This design was run with a modified .lib file in place of the original IHP SG13G2 PDK's. Gate delays, capacitances and power were changed (see the excerpt below), so these are not the results of the original IHP SG13G2. The PDK's .lef, .gds and wire RC files are unchanged.

File: src/rtl/sad_sched_pkg.sv
// Shared definitions for the SAD search scheduler: default widths, FSM states,
// the "no SAD seen yet" sentinel and the width of a queued job record.
package sad_sched_pkg;

  localparam int A_WIDTH_DEF   = 15;
  localparam int CNT_WIDTH_DEF = 8;
  localparam int ID_WIDTH_DEF  = 4;

  localparam logic [31:0] SAD_MAX = 32'hFFFF_FFFF;

  typedef enum logic [2:0] {
    ST_IDLE   = 3'd0,
    ST_LOAD   = 3'd1,
    ST_LAUNCH = 3'd2,
    ST_WAIT   = 3'd3,
    ST_UPDATE = 3'd4,
    ST_REPORT = 3'd5
  } state_t;

  // Queued job record is packed as {id, count, stride, base}
  function automatic int job_width(input int aw, input int cw, input int iw);
    return 2 * aw + cw + iw;
  endfunction

endpackage

File: src/rtl/sad_req_fifo.sv
// Small synchronous request queue. Read data is the head entry, visible
// combinationally; an entry pushed into an empty queue is poppable next cycle.
module sad_req_fifo #(
  parameter int WIDTH = 8,
  parameter int DEPTH = 2
) (
  input  logic             Clk,
  input  logic             Rst,
  input  logic             push,
  input  logic             pop,
  input  logic [WIDTH-1:0] din,
  output logic             full,
  output logic             empty,
  output logic [WIDTH-1:0] dout
);

  localparam int PW = (DEPTH > 1) ? $clog2(DEPTH) : 1;
  localparam int CW = PW + 1;

  logic [WIDTH-1:0] mem [DEPTH];
  logic [PW-1:0]    wr_ptr;
  logic [PW-1:0]    rd_ptr;
  logic [CW-1:0]    count;
  logic             do_push;
  logic             do_pop;

  assign full    = (count == CW'(DEPTH));
  assign empty   = (count == {CW{1'b0}});
  assign do_push = push & ~full;
  assign do_pop  = pop & ~empty;
  assign dout    = mem[rd_ptr];

  // Pointer and occupancy bookkeeping; pointers wrap naturally for power-of-two depth
  always_ff @(posedge Clk) begin
    if (Rst) begin
      wr_ptr <= {PW{1'b0}};
      rd_ptr <= {PW{1'b0}};
      count  <= {CW{1'b0}};
    end else begin
      if (do_push) wr_ptr <= wr_ptr + PW'(1);
      if (do_pop)  rd_ptr <= rd_ptr + PW'(1);
      case ({do_push, do_pop})
        2'b10:   count <= count + CW'(1);
        2'b01:   count <= count - CW'(1);
        default: count <= count;
      endcase
    end
  end

  // Storage array; contents need no reset since occupancy gates every read
  always_ff @(posedge Clk) begin
    if (do_push) mem[wr_ptr] <= din;
  end

endmodule

File: src/rtl/sad_search_sched.sv
// Job scheduler for a shared 16x16 SAD engine: dequeues search jobs, launches
// the engine once per candidate, keeps the running minimum and reports it.
module sad_search_sched
  import sad_sched_pkg::*;
#(
  parameter int A_WIDTH    = A_WIDTH_DEF,
  parameter int CNT_WIDTH  = CNT_WIDTH_DEF,
  parameter int ID_WIDTH   = ID_WIDTH_DEF,
  parameter int TIMEOUT    = 1024,
  parameter int FIFO_DEPTH = 2
) (
  input  logic                 Clk,
  input  logic                 Rst,
  input  logic                 Req_Valid,
  output logic                 Req_Ready,
  input  logic [A_WIDTH-1:0]   Req_Base,
  input  logic [A_WIDTH-1:0]   Req_Stride,
  input  logic [CNT_WIDTH-1:0] Req_Count,
  input  logic [ID_WIDTH-1:0]  Req_Id,
  output logic                 Eng_Go,
  output logic [A_WIDTH-1:0]   Eng_Base,
  input  logic                 Eng_Done,
  input  logic [31:0]          Eng_Sad,
  output logic                 Res_Valid,
  input  logic                 Res_Ready,
  output logic [31:0]          Res_MinSad,
  output logic [CNT_WIDTH-1:0] Res_MinIdx,
  output logic [ID_WIDTH-1:0]  Res_Id,
  output logic                 Res_Err,
  output logic                 Busy
);

  localparam int JW = job_width(A_WIDTH, CNT_WIDTH, ID_WIDTH);
  localparam int TW = $clog2(TIMEOUT + 1);

  state_t               state;
  logic                 fifo_full;
  logic                 fifo_empty;
  logic                 fifo_push;
  logic                 fifo_pop;
  logic [JW-1:0]        fifo_din;
  logic [JW-1:0]        fifo_dout;

  logic [A_WIDTH-1:0]   job_base;
  logic [A_WIDTH-1:0]   job_stride;
  logic [CNT_WIDTH-1:0] job_count;
  logic [ID_WIDTH-1:0]  job_id;
  logic [CNT_WIDTH-1:0] cand_idx;
  logic [A_WIDTH-1:0]   cand_addr;
  logic [31:0]          min_sad;
  logic [CNT_WIDTH-1:0] min_idx;
  logic [31:0]          cur_sad;
  logic [TW-1:0]        timer;

  logic                 sad_better;
  logic [31:0]          upd_min_sad;
  logic [CNT_WIDTH-1:0] upd_min_idx;
  logic                 last_cand;
  logic [A_WIDTH-1:0]   next_addr;
  logic                 timer_expired;

  // Ready is forced low during reset so nothing is accepted into a queue being cleared
  assign Req_Ready = ~fifo_full & ~Rst;
  assign fifo_push = Req_Valid & Req_Ready;
  assign fifo_pop  = (state == ST_IDLE) & ~fifo_empty;
  assign fifo_din  = {Req_Id, Req_Count, Req_Stride, Req_Base};
  assign Busy      = (state != ST_IDLE);

  sad_req_fifo #(
    .WIDTH (JW),
    .DEPTH (FIFO_DEPTH)
  ) u_req_fifo (
    .Clk   (Clk),
    .Rst   (Rst),
    .push  (fifo_push),
    .pop   (fifo_pop),
    .din   (fifo_din),
    .full  (fifo_full),
    .empty (fifo_empty),
    .dout  (fifo_dout)
  );

  // Strict compare keeps the earlier index on ties; address step wraps modulo 2^A_WIDTH
  always_comb begin
    sad_better    = (cur_sad < min_sad);
    upd_min_sad   = sad_better ? cur_sad : min_sad;
    upd_min_idx   = sad_better ? cand_idx : min_idx;
    last_cand     = (cand_idx == (job_count - CNT_WIDTH'(1)));
    next_addr     = cand_addr + job_stride;
    timer_expired = (timer == TW'(TIMEOUT - 1));
  end

  // Job sequencing FSM with registered engine and result outputs
  always_ff @(posedge Clk) begin
    if (Rst) begin
      state       <= ST_IDLE;
      job_base    <= {A_WIDTH{1'b0}};
      job_stride  <= {A_WIDTH{1'b0}};
      job_count   <= {CNT_WIDTH{1'b0}};
      job_id      <= {ID_WIDTH{1'b0}};
      cand_idx    <= {CNT_WIDTH{1'b0}};
      cand_addr   <= {A_WIDTH{1'b0}};
      min_sad     <= 32'h0000_0000;
      min_idx     <= {CNT_WIDTH{1'b0}};
      cur_sad     <= 32'h0000_0000;
      timer       <= {TW{1'b0}};
      Eng_Go      <= 1'b0;
      Eng_Base    <= {A_WIDTH{1'b0}};
      Res_Valid   <= 1'b0;
      Res_MinSad  <= 32'h0000_0000;
      Res_MinIdx  <= {CNT_WIDTH{1'b0}};
      Res_Id      <= {ID_WIDTH{1'b0}};
      Res_Err     <= 1'b0;
    end else begin
      case (state)
        ST_IDLE: begin
          if (!fifo_empty) begin
            {job_id, job_count, job_stride, job_base} <= fifo_dout;
            state <= ST_LOAD;
          end
        end
        ST_LOAD: begin
          cand_idx  <= {CNT_WIDTH{1'b0}};
          min_sad   <= SAD_MAX;
          min_idx   <= {CNT_WIDTH{1'b0}};
          cand_addr <= job_base;
          if (job_count == {CNT_WIDTH{1'b0}}) begin
            Res_Valid  <= 1'b1;
            Res_MinSad <= SAD_MAX;
            Res_MinIdx <= {CNT_WIDTH{1'b0}};
            Res_Id     <= job_id;
            Res_Err    <= 1'b0;
            state      <= ST_REPORT;
          end else begin
            Eng_Go   <= 1'b1;
            Eng_Base <= job_base;
            state    <= ST_LAUNCH;
          end
        end
        ST_LAUNCH: begin
          Eng_Go <= 1'b0;
          timer  <= {TW{1'b0}};
          state  <= ST_WAIT;
        end
        ST_WAIT: begin
          if (Eng_Done) begin
            cur_sad <= Eng_Sad;
            state   <= ST_UPDATE;
          end else if (timer_expired) begin
            Res_Valid  <= 1'b1;
            Res_MinSad <= min_sad;
            Res_MinIdx <= min_idx;
            Res_Id     <= job_id;
            Res_Err    <= 1'b1;
            state      <= ST_REPORT;
          end else begin
            timer <= timer + TW'(1);
          end
        end
        ST_UPDATE: begin
          min_sad <= upd_min_sad;
          min_idx <= upd_min_idx;
          if (last_cand) begin
            Res_Valid  <= 1'b1;
            Res_MinSad <= upd_min_sad;
            Res_MinIdx <= upd_min_idx;
            Res_Id     <= job_id;
            Res_Err    <= 1'b0;
            state      <= ST_REPORT;
          end else begin
            cand_idx  <= cand_idx + CNT_WIDTH'(1);
            cand_addr <= next_addr;
            Eng_Base  <= next_addr;
            Eng_Go    <= 1'b1;
            state     <= ST_LAUNCH;
          end
        end
        ST_REPORT: begin
          if (Res_Ready) begin
            Res_Valid <= 1'b0;
            state     <= ST_IDLE;
          end
        end
        default: begin
          state <= ST_IDLE;
        end
      endcase
    end
  end

endmodule
File: config.mk
export PLATFORM = ihp-sg13g2
export DESIGN_NAME = sad_search_sched
export DESIGN_NICKNAME = d
export VERILOG_FILES = /design/src/rtl/sad_sched_pkg.sv /design/src/rtl/sad_req_fifo.sv /design/src/rtl/sad_search_sched.sv
export SDC_FILE = /design/constraint.sdc
export NUM_CORES = 1
export LEC_CHECK = 0
export BUFFER_PORTS_ARGS = -buffer_cell sg13g2_buf_2
export CAP_MARGIN = 20
export CORE_MARGIN = 20
export CORE_UTILIZATION = 52
export DETAILED_ROUTE_END_ITERATION = 8
export LIB_FILES = /design/modified/sg13g2_stdcell_typ_1p20V_25C.lib
export MAX_ROUTING_LAYER = Metal4
export PLACE_DENSITY = 0.72
export SLEW_MARGIN = 25
export SYNTH_ARGS = -nofsm -noshare
export SYNTH_HDL_FRONTEND = slang
export SYNTH_SLANG_ARGS = --single-unit
File: constraint.sdc
create_clock -name Clk -period 2 [get_ports Clk]
set_input_delay 0 -clock Clk [delete_from_list [all_inputs] [get_ports Clk]]
set_output_delay 0 -clock Clk [all_outputs]
set_load 0.01 [all_outputs]
File: ihp-sg13g2_excerpts/config.mk
# Excerpt of ihp-sg13g2/config.mk
# The design's config.mk overrides what is set with ?=.
export DONT_USE_CELLS += \
sg13g2_lgcp_1 \
sg13g2_sighold \
sg13g2_slgcp_1 \
sg13g2_dfrbp_2
export CORE_MARGIN ?= 17.5
export PLACE_DENSITY ?= 0.65
export MIN_ROUTING_LAYER    ?= Metal2
export MAX_ROUTING_LAYER    ?= Metal5
File: ihp-sg13g2_excerpts/tech.lef
# Excerpt of ihp-sg13g2/lef/sg13g2_tech.lef
LAYER Metal2
  TYPE ROUTING ;
  DIRECTION VERTICAL ;
  PITCH 0.48 ;
  WIDTH 0.20 ;
END Metal2
LAYER Metal3
  TYPE ROUTING ;
  DIRECTION HORIZONTAL ;
  PITCH 0.42 ;
  WIDTH 0.20 ;
END Metal3
LAYER Metal4
  TYPE ROUTING ;
  DIRECTION VERTICAL ;
  PITCH 0.48 ;
  WIDTH 0.20 ;
END Metal4
LAYER Metal5
  TYPE ROUTING ;
  DIRECTION HORIZONTAL ;
  PITCH 0.42 ;
  WIDTH 0.20 ;
END Metal5
# Excerpt of ihp-sg13g2/lef/sg13g2_stdcell.lef
SITE CoreSite
  CLASS CORE ;
  SIZE 0.48 BY 3.78 ;
END CoreSite
File: ihp-sg13g2_excerpts/setRC.tcl
# Excerpt of ihp-sg13g2/setRC.tcl
# kohm/um and pF/um, for estimates until the routed wires are extracted.
set_layer_rc -layer Metal2 -resistance 2.53519E-03 -capacitance 1.69121E-04
set_layer_rc -layer Metal3 -resistance 1.54329E-03 -capacitance 1.82832E-04
set_layer_rc -layer Metal4 -resistance 6.31424E-04 -capacitance 1.66454E-04
set_layer_rc -layer Metal5 -resistance 6.84051E-04 -capacitance 8.57431E-05
set_wire_rc -signal -resistance 2.07259E-03 -capacitance 1.73072E-04
set_wire_rc -clock -resistance 2.48603E-03 -capacitance 1.44812E-04
File: ihp-sg13g2_excerpts/modified/cells.lib
/* Modified .lib (not the original IHP SG13G2 values) */
/* Excerpt of the modified library that the flow read. Cells: for some kinds of gate, the type with
   the most total area after synthesis. Some cells of the worst setup path after layout are
   included. Delay tables are given for some arcs of that path, cut to the rows and columns near its
   slews and loads. Of an arc's conditions, only those that set its delay on the path are kept. The
   other tables are samples, cut to their first index points. Everything else is left out. */
/* /design/modified/sg13g2_stdcell_typ_1p20V_25C.lib (modified) */
library (sg13g2_stdcell_typ_1p20V_25C) {
  delay_model : table_lookup;
  capacitive_load_unit (1,pf);
  leakage_power_unit : "1pW";
  time_unit : "1ns";
  voltage_unit : "1V";
  input_threshold_pct_fall : 50;
  input_threshold_pct_rise : 50;
  nom_voltage : 1.2;
  output_threshold_pct_fall : 50;
  output_threshold_pct_rise : 50;
  slew_lower_threshold_pct_fall : 20;
  slew_lower_threshold_pct_rise : 20;
  slew_upper_threshold_pct_fall : 80;
  slew_upper_threshold_pct_rise : 80;
  power_lut_template (POWER_7x7ds1) {
    variable_1 : input_transition_time;
    variable_2 : total_output_net_capacitance;
  }
  lu_table_template (TIMING_DELAY_7x7ds1) {
    variable_1 : input_net_transition;
    variable_2 : total_output_net_capacitance;
  }
  power_lut_template (passive_POWER_7x1ds1) {
    variable_1 : input_transition_time;
  }
  cell (sg13g2_a21oi_1) {
    area : 9.072;
    cell_leakage_power : 157.978;
    pin (Y) {
      direction : "output";
      function : "!((A1*A2)+B1)";
      max_capacitance : 0.3;
      internal_power () {
        related_pin : "B1";
        rise_power (POWER_7x7ds1) {
          index_1 ("0.0186, 0.0966, 0.174");
          index_2 ("0.001, 0.0234, 0.039");
          values ( \
            "0.00196225, 0.00235377, 0.00231765", \
            "0.00191024, 0.00213601, 0.00217803", \
            "0.00204499, 0.00206903, 0.00212109" \
          );
        }
      }
    }
    pin (A1) {
      direction : "input";
      capacitance : 0.00210974;
    }
    pin (A2) {
      direction : "input";
      capacitance : 0.00213464;
    }
    pin (B1) {
      direction : "input";
      capacitance : 0.0020148;
    }
  }
  cell (sg13g2_a221oi_1) {
    area : 14.5152;
    pin (Y) {
      direction : "output";
      function : "!((A1*A2)+(B1*B2)+C1)";
      max_capacitance : 0.3;
      timing () {
        related_pin : "A1";
        timing_sense : negative_unate;
        timing_type : combinational;
        when : "(A2 * !B1 * !B2 * !C1)";
        cell_fall (TIMING_DELAY_7x7ds1) {
          index_1 ("0.0186, 0.0966, 0.174");
          index_2 ("0.001, 0.0234, 0.039");
          values ( \
            "0.045667, 0.134747, 0.193079", \
            "0.0778133, 0.172235, 0.230715", \
            "0.0994299, 0.206499, 0.267199" \
          );
        }
      }
    }
    pin (A1) {
      direction : "input";
      capacitance : 0.00207658;
    }
    pin (A2) {
      direction : "input";
      capacitance : 0.00210173;
    }
    pin (B1) {
      direction : "input";
      capacitance : 0.00204717;
    }
    pin (B2) {
      direction : "input";
      capacitance : 0.00211441;
    }
    pin (C1) {
      direction : "input";
      capacitance : 0.00199913;
    }
  }
  cell (sg13g2_and2_1) {
    area : 9.072;
    cell_leakage_power : 271.092;
    pin (X) {
      direction : "output";
      function : "(A*B)";
      max_capacitance : 0.3;
      timing () {
        related_pin : "A";
        timing_sense : positive_unate;
        timing_type : combinational;
        cell_rise (TIMING_DELAY_7x7ds1) {
          index_1 ("0.0186, 0.0966, 0.174");
          index_2 ("0.001, 0.0234");
          values ( \
            "0.0570158, 0.116171", \
            "0.084699, 0.144691", \
            "0.102865, 0.163568" \
          );
        }
      }
    }
    pin (A) {
      direction : "input";
      capacitance : 0.00200862;
    }
    pin (B) {
      direction : "input";
      capacitance : 0.00200353;
    }
  }
  cell (sg13g2_buf_1) {
    area : 7.2576;
    cell_leakage_power : 215.118;
    pin (X) {
      direction : "output";
      function : "A";
      max_capacitance : 0.3;
    }
    pin (A) {
      direction : "input";
      capacitance : 0.00199178;
    }
  }
  cell (sg13g2_buf_2) {
    area : 9.072;
    pin (X) {
      direction : "output";
      function : "A";
      max_capacitance : 0.6;
      timing () {
        related_pin : "A";
        timing_sense : positive_unate;
        timing_type : combinational;
        cell_rise (TIMING_DELAY_7x7ds1) {
          index_1 ("0.3294, 0.6408");
          index_2 ("0.001, 0.0468");
          values ( \
            "0.140569, 0.21134", \
            "0.184862, 0.264729" \
          );
        }
      }
    }
    pin (A) {
      direction : "input";
      capacitance : 0.00230495;
    }
  }
  cell (sg13g2_dfrbpq_1) {
    area : 48.9888;
    cell_leakage_power : 1015.93;
    pin (Q) {
      direction : "output";
      function : "IQ";
      max_capacitance : 0.3;
      timing () {
        related_pin : "CLK";
        timing_sense : non_unate;
        timing_type : rising_edge;
        cell_rise (TIMING_DELAY_7x7ds1) {
          index_1 ("0.0186, 0.0966");
          index_2 ("0.001, 0.0234, 0.039");
          values ( \
            "0.142244, 0.201616, 0.241034", \
            "0.176434, 0.236329, 0.275852" \
          );
        }
      }
    }
    pin (CLK) {
      direction : "input";
      capacitance : 0.00254811;
      internal_power () {
        rise_power (passive_POWER_7x1ds1) {
          index_1 ("0.0186, 0.0966, 0.174");
          values ( \
            "0.0181168, 0.0174832, 0.0175265" \
          );
        }
      }
    }
    pin (D) {
      direction : "input";
      capacitance : 0.00130605;
    }
    pin (RESET_B) {
      direction : "input";
      capacitance : 0.00467973;
    }
    ff (IQ,IQN) {
      clear : "RESET_B'";
      clocked_on : "CLK";
      next_state : "D";
    }
  }
  cell (sg13g2_inv_1) {
    area : 5.4432;
    cell_leakage_power : 144.277;
    pin (Y) {
      direction : "output";
      function : "!(A)";
      max_capacitance : 0.3;
      timing () {
        related_pin : "A";
        timing_sense : negative_unate;
        timing_type : combinational;
        cell_rise (TIMING_DELAY_7x7ds1) {
          index_1 ("0.0186, 0.0966");
          index_2 ("0.001, 0.0234");
          values ( \
            "0.0205647, 0.0848969", \
            "0.0398334, 0.127379" \
          );
        }
      }
    }
    pin (A) {
      direction : "input";
      capacitance : 0.00226529;
    }
  }
  cell (sg13g2_mux2_1) {
    area : 18.144;
    cell_leakage_power : 519.775;
    pin (X) {
      direction : "output";
      function : "(!S*A0)+(S*A1)";
      max_capacitance : 0.3;
      timing () {
        related_pin : "A0";
        timing_sense : positive_unate;
        timing_type : combinational;
        cell_rise (TIMING_DELAY_7x7ds1) {
          index_1 ("0.0186, 0.0966");
          index_2 ("0.001, 0.0234");
          values ( \
            "0.0707639, 0.134018", \
            "0.102573, 0.166126" \
          );
        }
      }
      internal_power () {
        related_pin : "S";
        rise_power (POWER_7x7ds1) {
          index_1 ("0.0186, 0.0966");
          index_2 ("0.001, 0.0234, 0.039");
          values ( \
            "0.0137967, 0.0143752, 0.014417", \
            "0.0136579, 0.014207, 0.0142958" \
          );
        }
      }
    }
    pin (A0) {
      direction : "input";
      capacitance : 0.00239127;
    }
    pin (A1) {
      direction : "input";
      capacitance : 0.00248076;
    }
    pin (S) {
      direction : "input";
      capacitance : 0.00434327;
    }
  }
  cell (sg13g2_nand2_1) {
    area : 7.2576;
    cell_leakage_power : 177.928;
    pin (Y) {
      direction : "output";
      function : "!(A*B)";
      max_capacitance : 0.3;
    }
    pin (A) {
      direction : "input";
      capacitance : 0.00213559;
    }
    pin (B) {
      direction : "input";
      capacitance : 0.00220381;
    }
  }
  cell (sg13g2_nand4_1) {
    area : 10.8864;
    pin (Y) {
      direction : "output";
      function : "!(A*B*C*D)";
      max_capacitance : 0.3;
      timing () {
        related_pin : "A";
        timing_sense : negative_unate;
        timing_type : combinational;
        cell_fall (TIMING_DELAY_7x7ds1) {
          index_1 ("0.0186, 0.0966");
          index_2 ("0.001, 0.0234");
          values ( \
            "0.0554279, 0.229124", \
            "0.0807853, 0.261416" \
          );
        }
      }
    }
    pin (A) {
      direction : "input";
      capacitance : 0.00212456;
    }
    pin (B) {
      direction : "input";
      capacitance : 0.00222765;
    }
    pin (C) {
      direction : "input";
      capacitance : 0.00224151;
    }
    pin (D) {
      direction : "input";
      capacitance : 0.00221951;
    }
  }
  cell (sg13g2_nor2_1) {
    area : 7.2576;
    cell_leakage_power : 201.504;
    pin (Y) {
      direction : "output";
      function : "!(A+B)";
      max_capacitance : 0.3;
    }
    pin (A) {
      direction : "input";
      capacitance : 0.00209807;
    }
    pin (B) {
      direction : "input";
      capacitance : 0.00201415;
    }
  }
  cell (sg13g2_nor4_1) {
    area : 10.8864;
    pin (Y) {
      direction : "output";
      function : "!(A+B+C+D)";
      max_capacitance : 0.3;
      timing () {
        related_pin : "C";
        timing_sense : negative_unate;
        timing_type : combinational;
        cell_rise (TIMING_DELAY_7x7ds1) {
          index_1 ("0.0186, 0.0966, 0.174");
          index_2 ("0.001, 0.0234");
          values ( \
            "0.0976314, 0.364548", \
            "0.121566, 0.390387", \
            "0.138547, 0.414868" \
          );
        }
      }
    }
    pin (A) {
      direction : "input";
      capacitance : 0.00206086;
    }
    pin (B) {
      direction : "input";
      capacitance : 0.00207207;
    }
    pin (C) {
      direction : "input";
      capacitance : 0.00205091;
    }
    pin (D) {
      direction : "input";
      capacitance : 0.00195449;
    }
  }
  cell (sg13g2_o21ai_1) {
    area : 9.072;
    cell_leakage_power : 165.898;
    pin (Y) {
      direction : "output";
      function : "!((A1+A2)*B1)";
      max_capacitance : 0.3;
      timing () {
        related_pin : "A2";
        timing_sense : negative_unate;
        timing_type : combinational;
        cell_rise (TIMING_DELAY_7x7ds1) {
          index_1 ("0.0966, 0.174");
          index_2 ("0.039, 0.0648, 0.108");
          values ( \
            "0.262593, 0.39216, 0.608845", \
            "0.288319, 0.417915, 0.634594" \
          );
        }
      }
    }
    pin (A1) {
      direction : "input";
      capacitance : 0.00306811;
    }
    pin (A2) {
      direction : "input";
      capacitance : 0.00303995;
    }
    pin (B1) {
      direction : "input";
      capacitance : 0.00292076;
    }
  }
  cell (sg13g2_or3_1) {
    area : 12.7008;
    cell_leakage_power : 231.654;
    pin (X) {
      direction : "output";
      function : "(A+B+C)";
      max_capacitance : 0.3;
    }
    pin (A) {
      direction : "input";
      capacitance : 0.00230886;
    }
    pin (B) {
      direction : "input";
      capacitance : 0.00224959;
    }
    pin (C) {
      direction : "input";
      capacitance : 0.00213874;
    }
  }
  cell (sg13g2_or4_1) {
    area : 14.5152;
    pin (X) {
      direction : "output";
      function : "(A+B+C+D)";
      max_capacitance : 0.3;
      timing () {
        related_pin : "B";
        timing_sense : positive_unate;
        timing_type : combinational;
        cell_rise (TIMING_DELAY_7x7ds1) {
          index_1 ("0.0186, 0.0966, 0.174");
          index_2 ("0.001, 0.0234");
          values ( \
            "0.0507449, 0.102627", \
            "0.0821742, 0.134326", \
            "0.10371, 0.156767" \
          );
        }
      }
    }
    pin (A) {
      direction : "input";
      capacitance : 0.00230319;
    }
    pin (B) {
      direction : "input";
      capacitance : 0.00222246;
    }
    pin (C) {
      direction : "input";
      capacitance : 0.00219331;
    }
    pin (D) {
      direction : "input";
      capacitance : 0.00212024;
    }
  }
  cell (sg13g2_tiehi) {
    area : 7.2576;
    cell_leakage_power : 143.423;
    pin (L_HI) {
      direction : "output";
      function : "1";
    }
  }
  cell (sg13g2_xnor2_1) {
    area : 14.5152;
    cell_leakage_power : 255.145;
    pin (Y) {
      direction : "output";
      function : "!(A^B)";
      max_capacitance : 0.3;
      timing () {
        related_pin : "A";
        timing_sense : positive_unate;
        timing_type : combinational;
        when : "B";
        cell_rise (TIMING_DELAY_7x7ds1) {
          index_1 ("0.0186, 0.0966");
          index_2 ("0.001, 0.0234");
          values ( \
            "0.0590691, 0.114131", \
            "0.0841671, 0.140027" \
          );
        }
      }
    }
    pin (A) {
      direction : "input";
      capacitance : 0.00517205;
    }
    pin (B) {
      direction : "input";
      capacitance : 0.00468125;
    }
  }
}
(results with the modified .lib)
# Use of the excerpt's cells after synthesis
[synth_cells_by_type]
columns = ["lib_cell", "count", "area_um2"]
rows = [
  ["dfrbpq_1", 301, 14745.6],
  ["a21oi_1", 206, 1868.8],
  ["mux2_1", 87, 1578.5],
  ["nand2_1", 213, 1545.9],
  ["o21ai_1", 133, 1206.6],
  ["a221oi_1", 76, 1103.2],
  ["buf_1", 128, 929.0],
  ["nor2_1", 116, 841.9],
  ["xnor2_1", 35, 508.0],
  ["inv_1", 83, 451.8],
  ["and2_1", 28, 254.0],
  ["buf_2", 19, 172.4],
  ["nand4_1", 12, 130.6],
  ["nor4_1", 9, 98.0],
  ["or3_1", 6, 76.2],
  ["or4_1", 3, 43.5],
  ["tiehi", 1, 7.3],
  ["other types (16)", 255, 2744.2],
  ["total", 1711, 28305.5],
]

# Cell delays on the worst setup path of the routed design
# With extracted wires. A load is pins plus wire; the timer also models wire resistance, so a delay can differ from the table's value at that load.
[layout_path_start]
path_type = "register to register"
launch_clock_arrival_ns = 0.2682
[layout_arcs]
columns = ["lib_cell", "arc", "edge_in_out", "input_wire_delay_ns", "input_transition_ns", "load_cap_pF", "cell_delay_ns", "t_out_ns"]
rows = [
  ["dfrbpq_1", "CLK -> Q", "rise -> rise", 0.0000, 0.0227, 0.0236, 0.2037, 0.4718],
  ["xnor2_1", "A -> Y", "rise -> rise", 0.0004, 0.0926, 0.0033, 0.0886, 0.5608],
  ["nand4_1", "A -> Y", "rise -> fall", 0.0000, 0.0516, 0.0054, 0.1012, 0.6621],
  ["nor4_1", "C -> Y", "fall -> rise", 0.0000, 0.0951, 0.0152, 0.2918, 0.9539],
  ["nand3_1", "A -> Y", "rise -> fall", 0.0003, 0.3038, 0.0026, 0.1147, 1.0689],
  ["a21oi_1", "B1 -> Y", "fall -> rise", 0.0000, 0.0896, 0.0052, 0.0852, 1.1542],
  ["or4_1", "B -> X", "rise -> rise", 0.0001, 0.0725, 0.0218, 0.1205, 1.2747],
  ["a22oi_1", "B1 -> Y", "rise -> fall", 0.0007, 0.0752, 0.0103, 0.0892, 1.3646],
  ["o21ai_1", "A2 -> Y", "fall -> rise", 0.0001, 0.1097, 0.0506, 0.3246, 1.6892],
  ["buf_2", "A -> X", "rise -> rise", 0.0009, 0.3759, 0.0258, 0.1862, 1.8763],
  ["a221oi_1", "A1 -> Y", "rise -> fall", 0.0003, 0.0659, 0.0051, 0.0819, 1.9585],
]
[layout_path_end]
arrival_ns = 1.9586
required_time_ns = 2.1466
slack_ns = 0.1880

(results with the modified .lib)
==> impl_metrics.toml <==
[clock_tree]
cts_resized = 0
hold_buffers = 75
htreeDepth = 3
cts.clk_slew.worst_paths_ns = 0.02
cts_setup_buffers = 0
cts_made_buffers = 47
cts_buffer_depth = 3
cts_num_sinks = 301
cts_tree = "built"
root_buffer = "buf_8"
clkLatencyLatePin_ns = 0.27

[finish]
nNetsFinal = 2362
syn_to_final_growth_pct = 23.6
fin_area_mm2 = 0.0350
final_cell_mix = "dfrbpq_1 (301), tiehi (301), nand2_1 (213)"
antenna_cells = 0
drive_gt1_share_pct = 9.28

[sta]
setup_violations = 0
period_needed_ns = 1.81
hold_viol = 0
min_period_over_period_pct = 90.6
report.final.slew_viol_count = 0
slew_headroom_pct = 79.1
tightest_slew_ns = 0.523
rsz0062_at_grt = "false"
fin_setup_tns_ns = 0
fmax_mhz = 552
drv_fanout = 0
timing.final.ws_setup_ns = 0.188
timing.hold.ws_ns = 0.0673
clock_skew_ns = 0.00611

[global_route]
grt_pass1_wl_um = 85000
antenna_found_initial = 0
grt_overflow_total = 0
gr-usage-all-layers_pct = 13.0
grt_max_degree = 9
grt_pass1_vias = 13000

[worst_hold_path]
min_path_type = "input pin to flop"

[run_status]
status = "complete, no violations"

[route]
initialDrtViolationCount = 701
routed_wl_um = 54900
ant_nets = 0
vias = 13200
dr.pass1.iters = 5
avgViaCountPerCell = 5.77
wl_per_cell_um = 24.0
drc_errors = 0

[synthesis]
synth_area_leaders = "dfrbpq_1 (52%), a21oi_1 (6.6%), mux2_1 (5.6%), nand2_1 (5.5%), o21ai_1 (4.3%)"
yosysTopAreaCell = "dfrbpq_1"
netlist_area_mm2 = 0.0283
yosys_warnings = 1
avgSynthCellArea_um2 = 16.5
synth-seq-cells = 301
synth_cells = 1711
synth_seq_area_share_pct = 52.1
netlist.area_leader.share_pct = 52.1
ys_types = 33

[placement]
pre_cts_ws_ns = 0.211
placed_cell_area_mm2 = 0.0317
port_buffers = 142
gp_congestion = 0.618
hpwl_um = 42600

[power_and_ir_drop]
leakage_nw = 3180
ir_worst_vdd_mv = 9.91
cellPowerDensity_mw_per_mm2 = 844

[floorplan]
die_x_um = 273
num_io_pins = 143
rows = 61
die_h_um = 273
start_util_pct = 52.7
die_area_mm2 = 0.0747
core_mm2 = 0.0537
taps = 0

[setup_path]
path_class = "flop to flop"
start_kind = "flop"
cp_max_fo = 8
worst_ep_arrival_time_ns = 1.96
critPathCaptureType = "flop"
required_ns = 2.15

[job]
maxCapViolations = 0
## flip-flops by register name (all words and copies together), names as in the netlist, 2 cells and up
register,cells
min_sad,32
Res_MinSad,32
cur_sad,32
Res_MinIdx,8
job_stride,15
timer,11
Res_Id,4
cand_addr,15
min_idx,8
u_req_fifo.count,2
job_id,4
Eng_Base,15
state,3
job_count,8
job_base,15
u_req_fifo.mem,84
cand_idx,8
## cell usage after synthesis
library cell and number:
buf_8 6, xor2_1 24, or4_1 3, nand2b_1 29, nand3_1 39, a22oi_1 26
or3_1 6, o21ai_1 133, nand3b_1 6, nor2_2 1, or2_1 4, nor2b_1 62
nor4_1 9, xnor2_1 35, dfrbpq_1 301, mux2_1 87, and2_1 28, nor2_1 116
nand2_1 213, buf_4 6, a21o_1 11, buf_2 19, tiehi 1, nor3_2 3
a21oi_1 206, inv_1 83, nand4_1 12, a221oi_1 76, buf_1 128, and3_1 7
nor3_1 28, nor4_2 1, and4_1 2
## final timing paths
kind               startpoint             to  slack [ns]  depth (start not counted)
hold / removal       Eng_Done       timer[0]        0.07                          6
setup reg to reg  cur_sad[22]  Res_MinSad[1]        0.19                         10
setup / recovery  cur_sad[22]  Res_MinSad[1]        0.19                         10
hold reg to reg    min_idx[2]     min_idx[2]        0.25                          2
## per-layer routing
layer / part of all wire, % / wire length (um) / vias to the layer above / track usage (%)
Metal1: - / - / 6959 / -
Metal3: 42 / 23100 / 342 / 14.4
Metal4: 4.0 / 2190 / 0 / 0.296
Metal2: 54 / 29600 / 5867 / 24.1
Metal5: 0 / 0 / - / -
## cells by family (layout without fill, tap and decap cells)
kind of cell / after synthesis / count (layout) / share of synthesized area [%]
buffers and inverters: 242 / 515 / 6.29
muxes: 87 / 87 / 5.58
other: 1 / 301 / 0.0256
DFF: 301 / 301 / 52.1
xor gates and xnor gates: 59 / 59 / 3.03
AOI/OAI and AO/OA: 452 / 452 / 16.3
and+or+nand+nor: 569 / 569 / 16.7
## layout make-up
| class | count | area (um2) |
|---|---|---|
| multi-input cells | 1167 | 11800 |
| flip-flops and latches | 301 | 14700 |
| inverters | 83 | 452 |
| repair buffers | 382 | 3790 |
| tie cells | 301 | 2180 |
| clock buffers | 50 | 2050 |
| fillers | 2606 | 18700 |
## worst max-delay path, stage by stage (launching register included)
cell and delay (ns):
dfrbpq_1 0.20, xnor2_1 0.09, nand4_1 0.10, nor4_1 0.29, nand3_1 0.11, a21oi_1 0.09, or4_1 0.12, a22oi_1 0.09
o21ai_1 0.32, buf_2 0.19, a221oi_1 0.08
## through the flow
step | std cells | power, mW | util (%)
floorplan | 2011 | 22.0 | -
global placement | 2159 | 23.6 | 59.1
detailed placement | 2159 | 23.8 | 59.1
CTS | 2284 | 29.6 | 65.2
global route | 2284 | 30.6 | 65.2
finish | 2284 | 29.5 | 65.2
## report_power, final
group / switching (mW) / internal (mW) / total [mW]
logic: 2.88 / 2.91 / 5.79
registers: 0.825 / 17.3 / 18.1
clock network: 1.62 / 4.05 / 5.67
No activity file was read; power rests on OpenSTA's default activity.
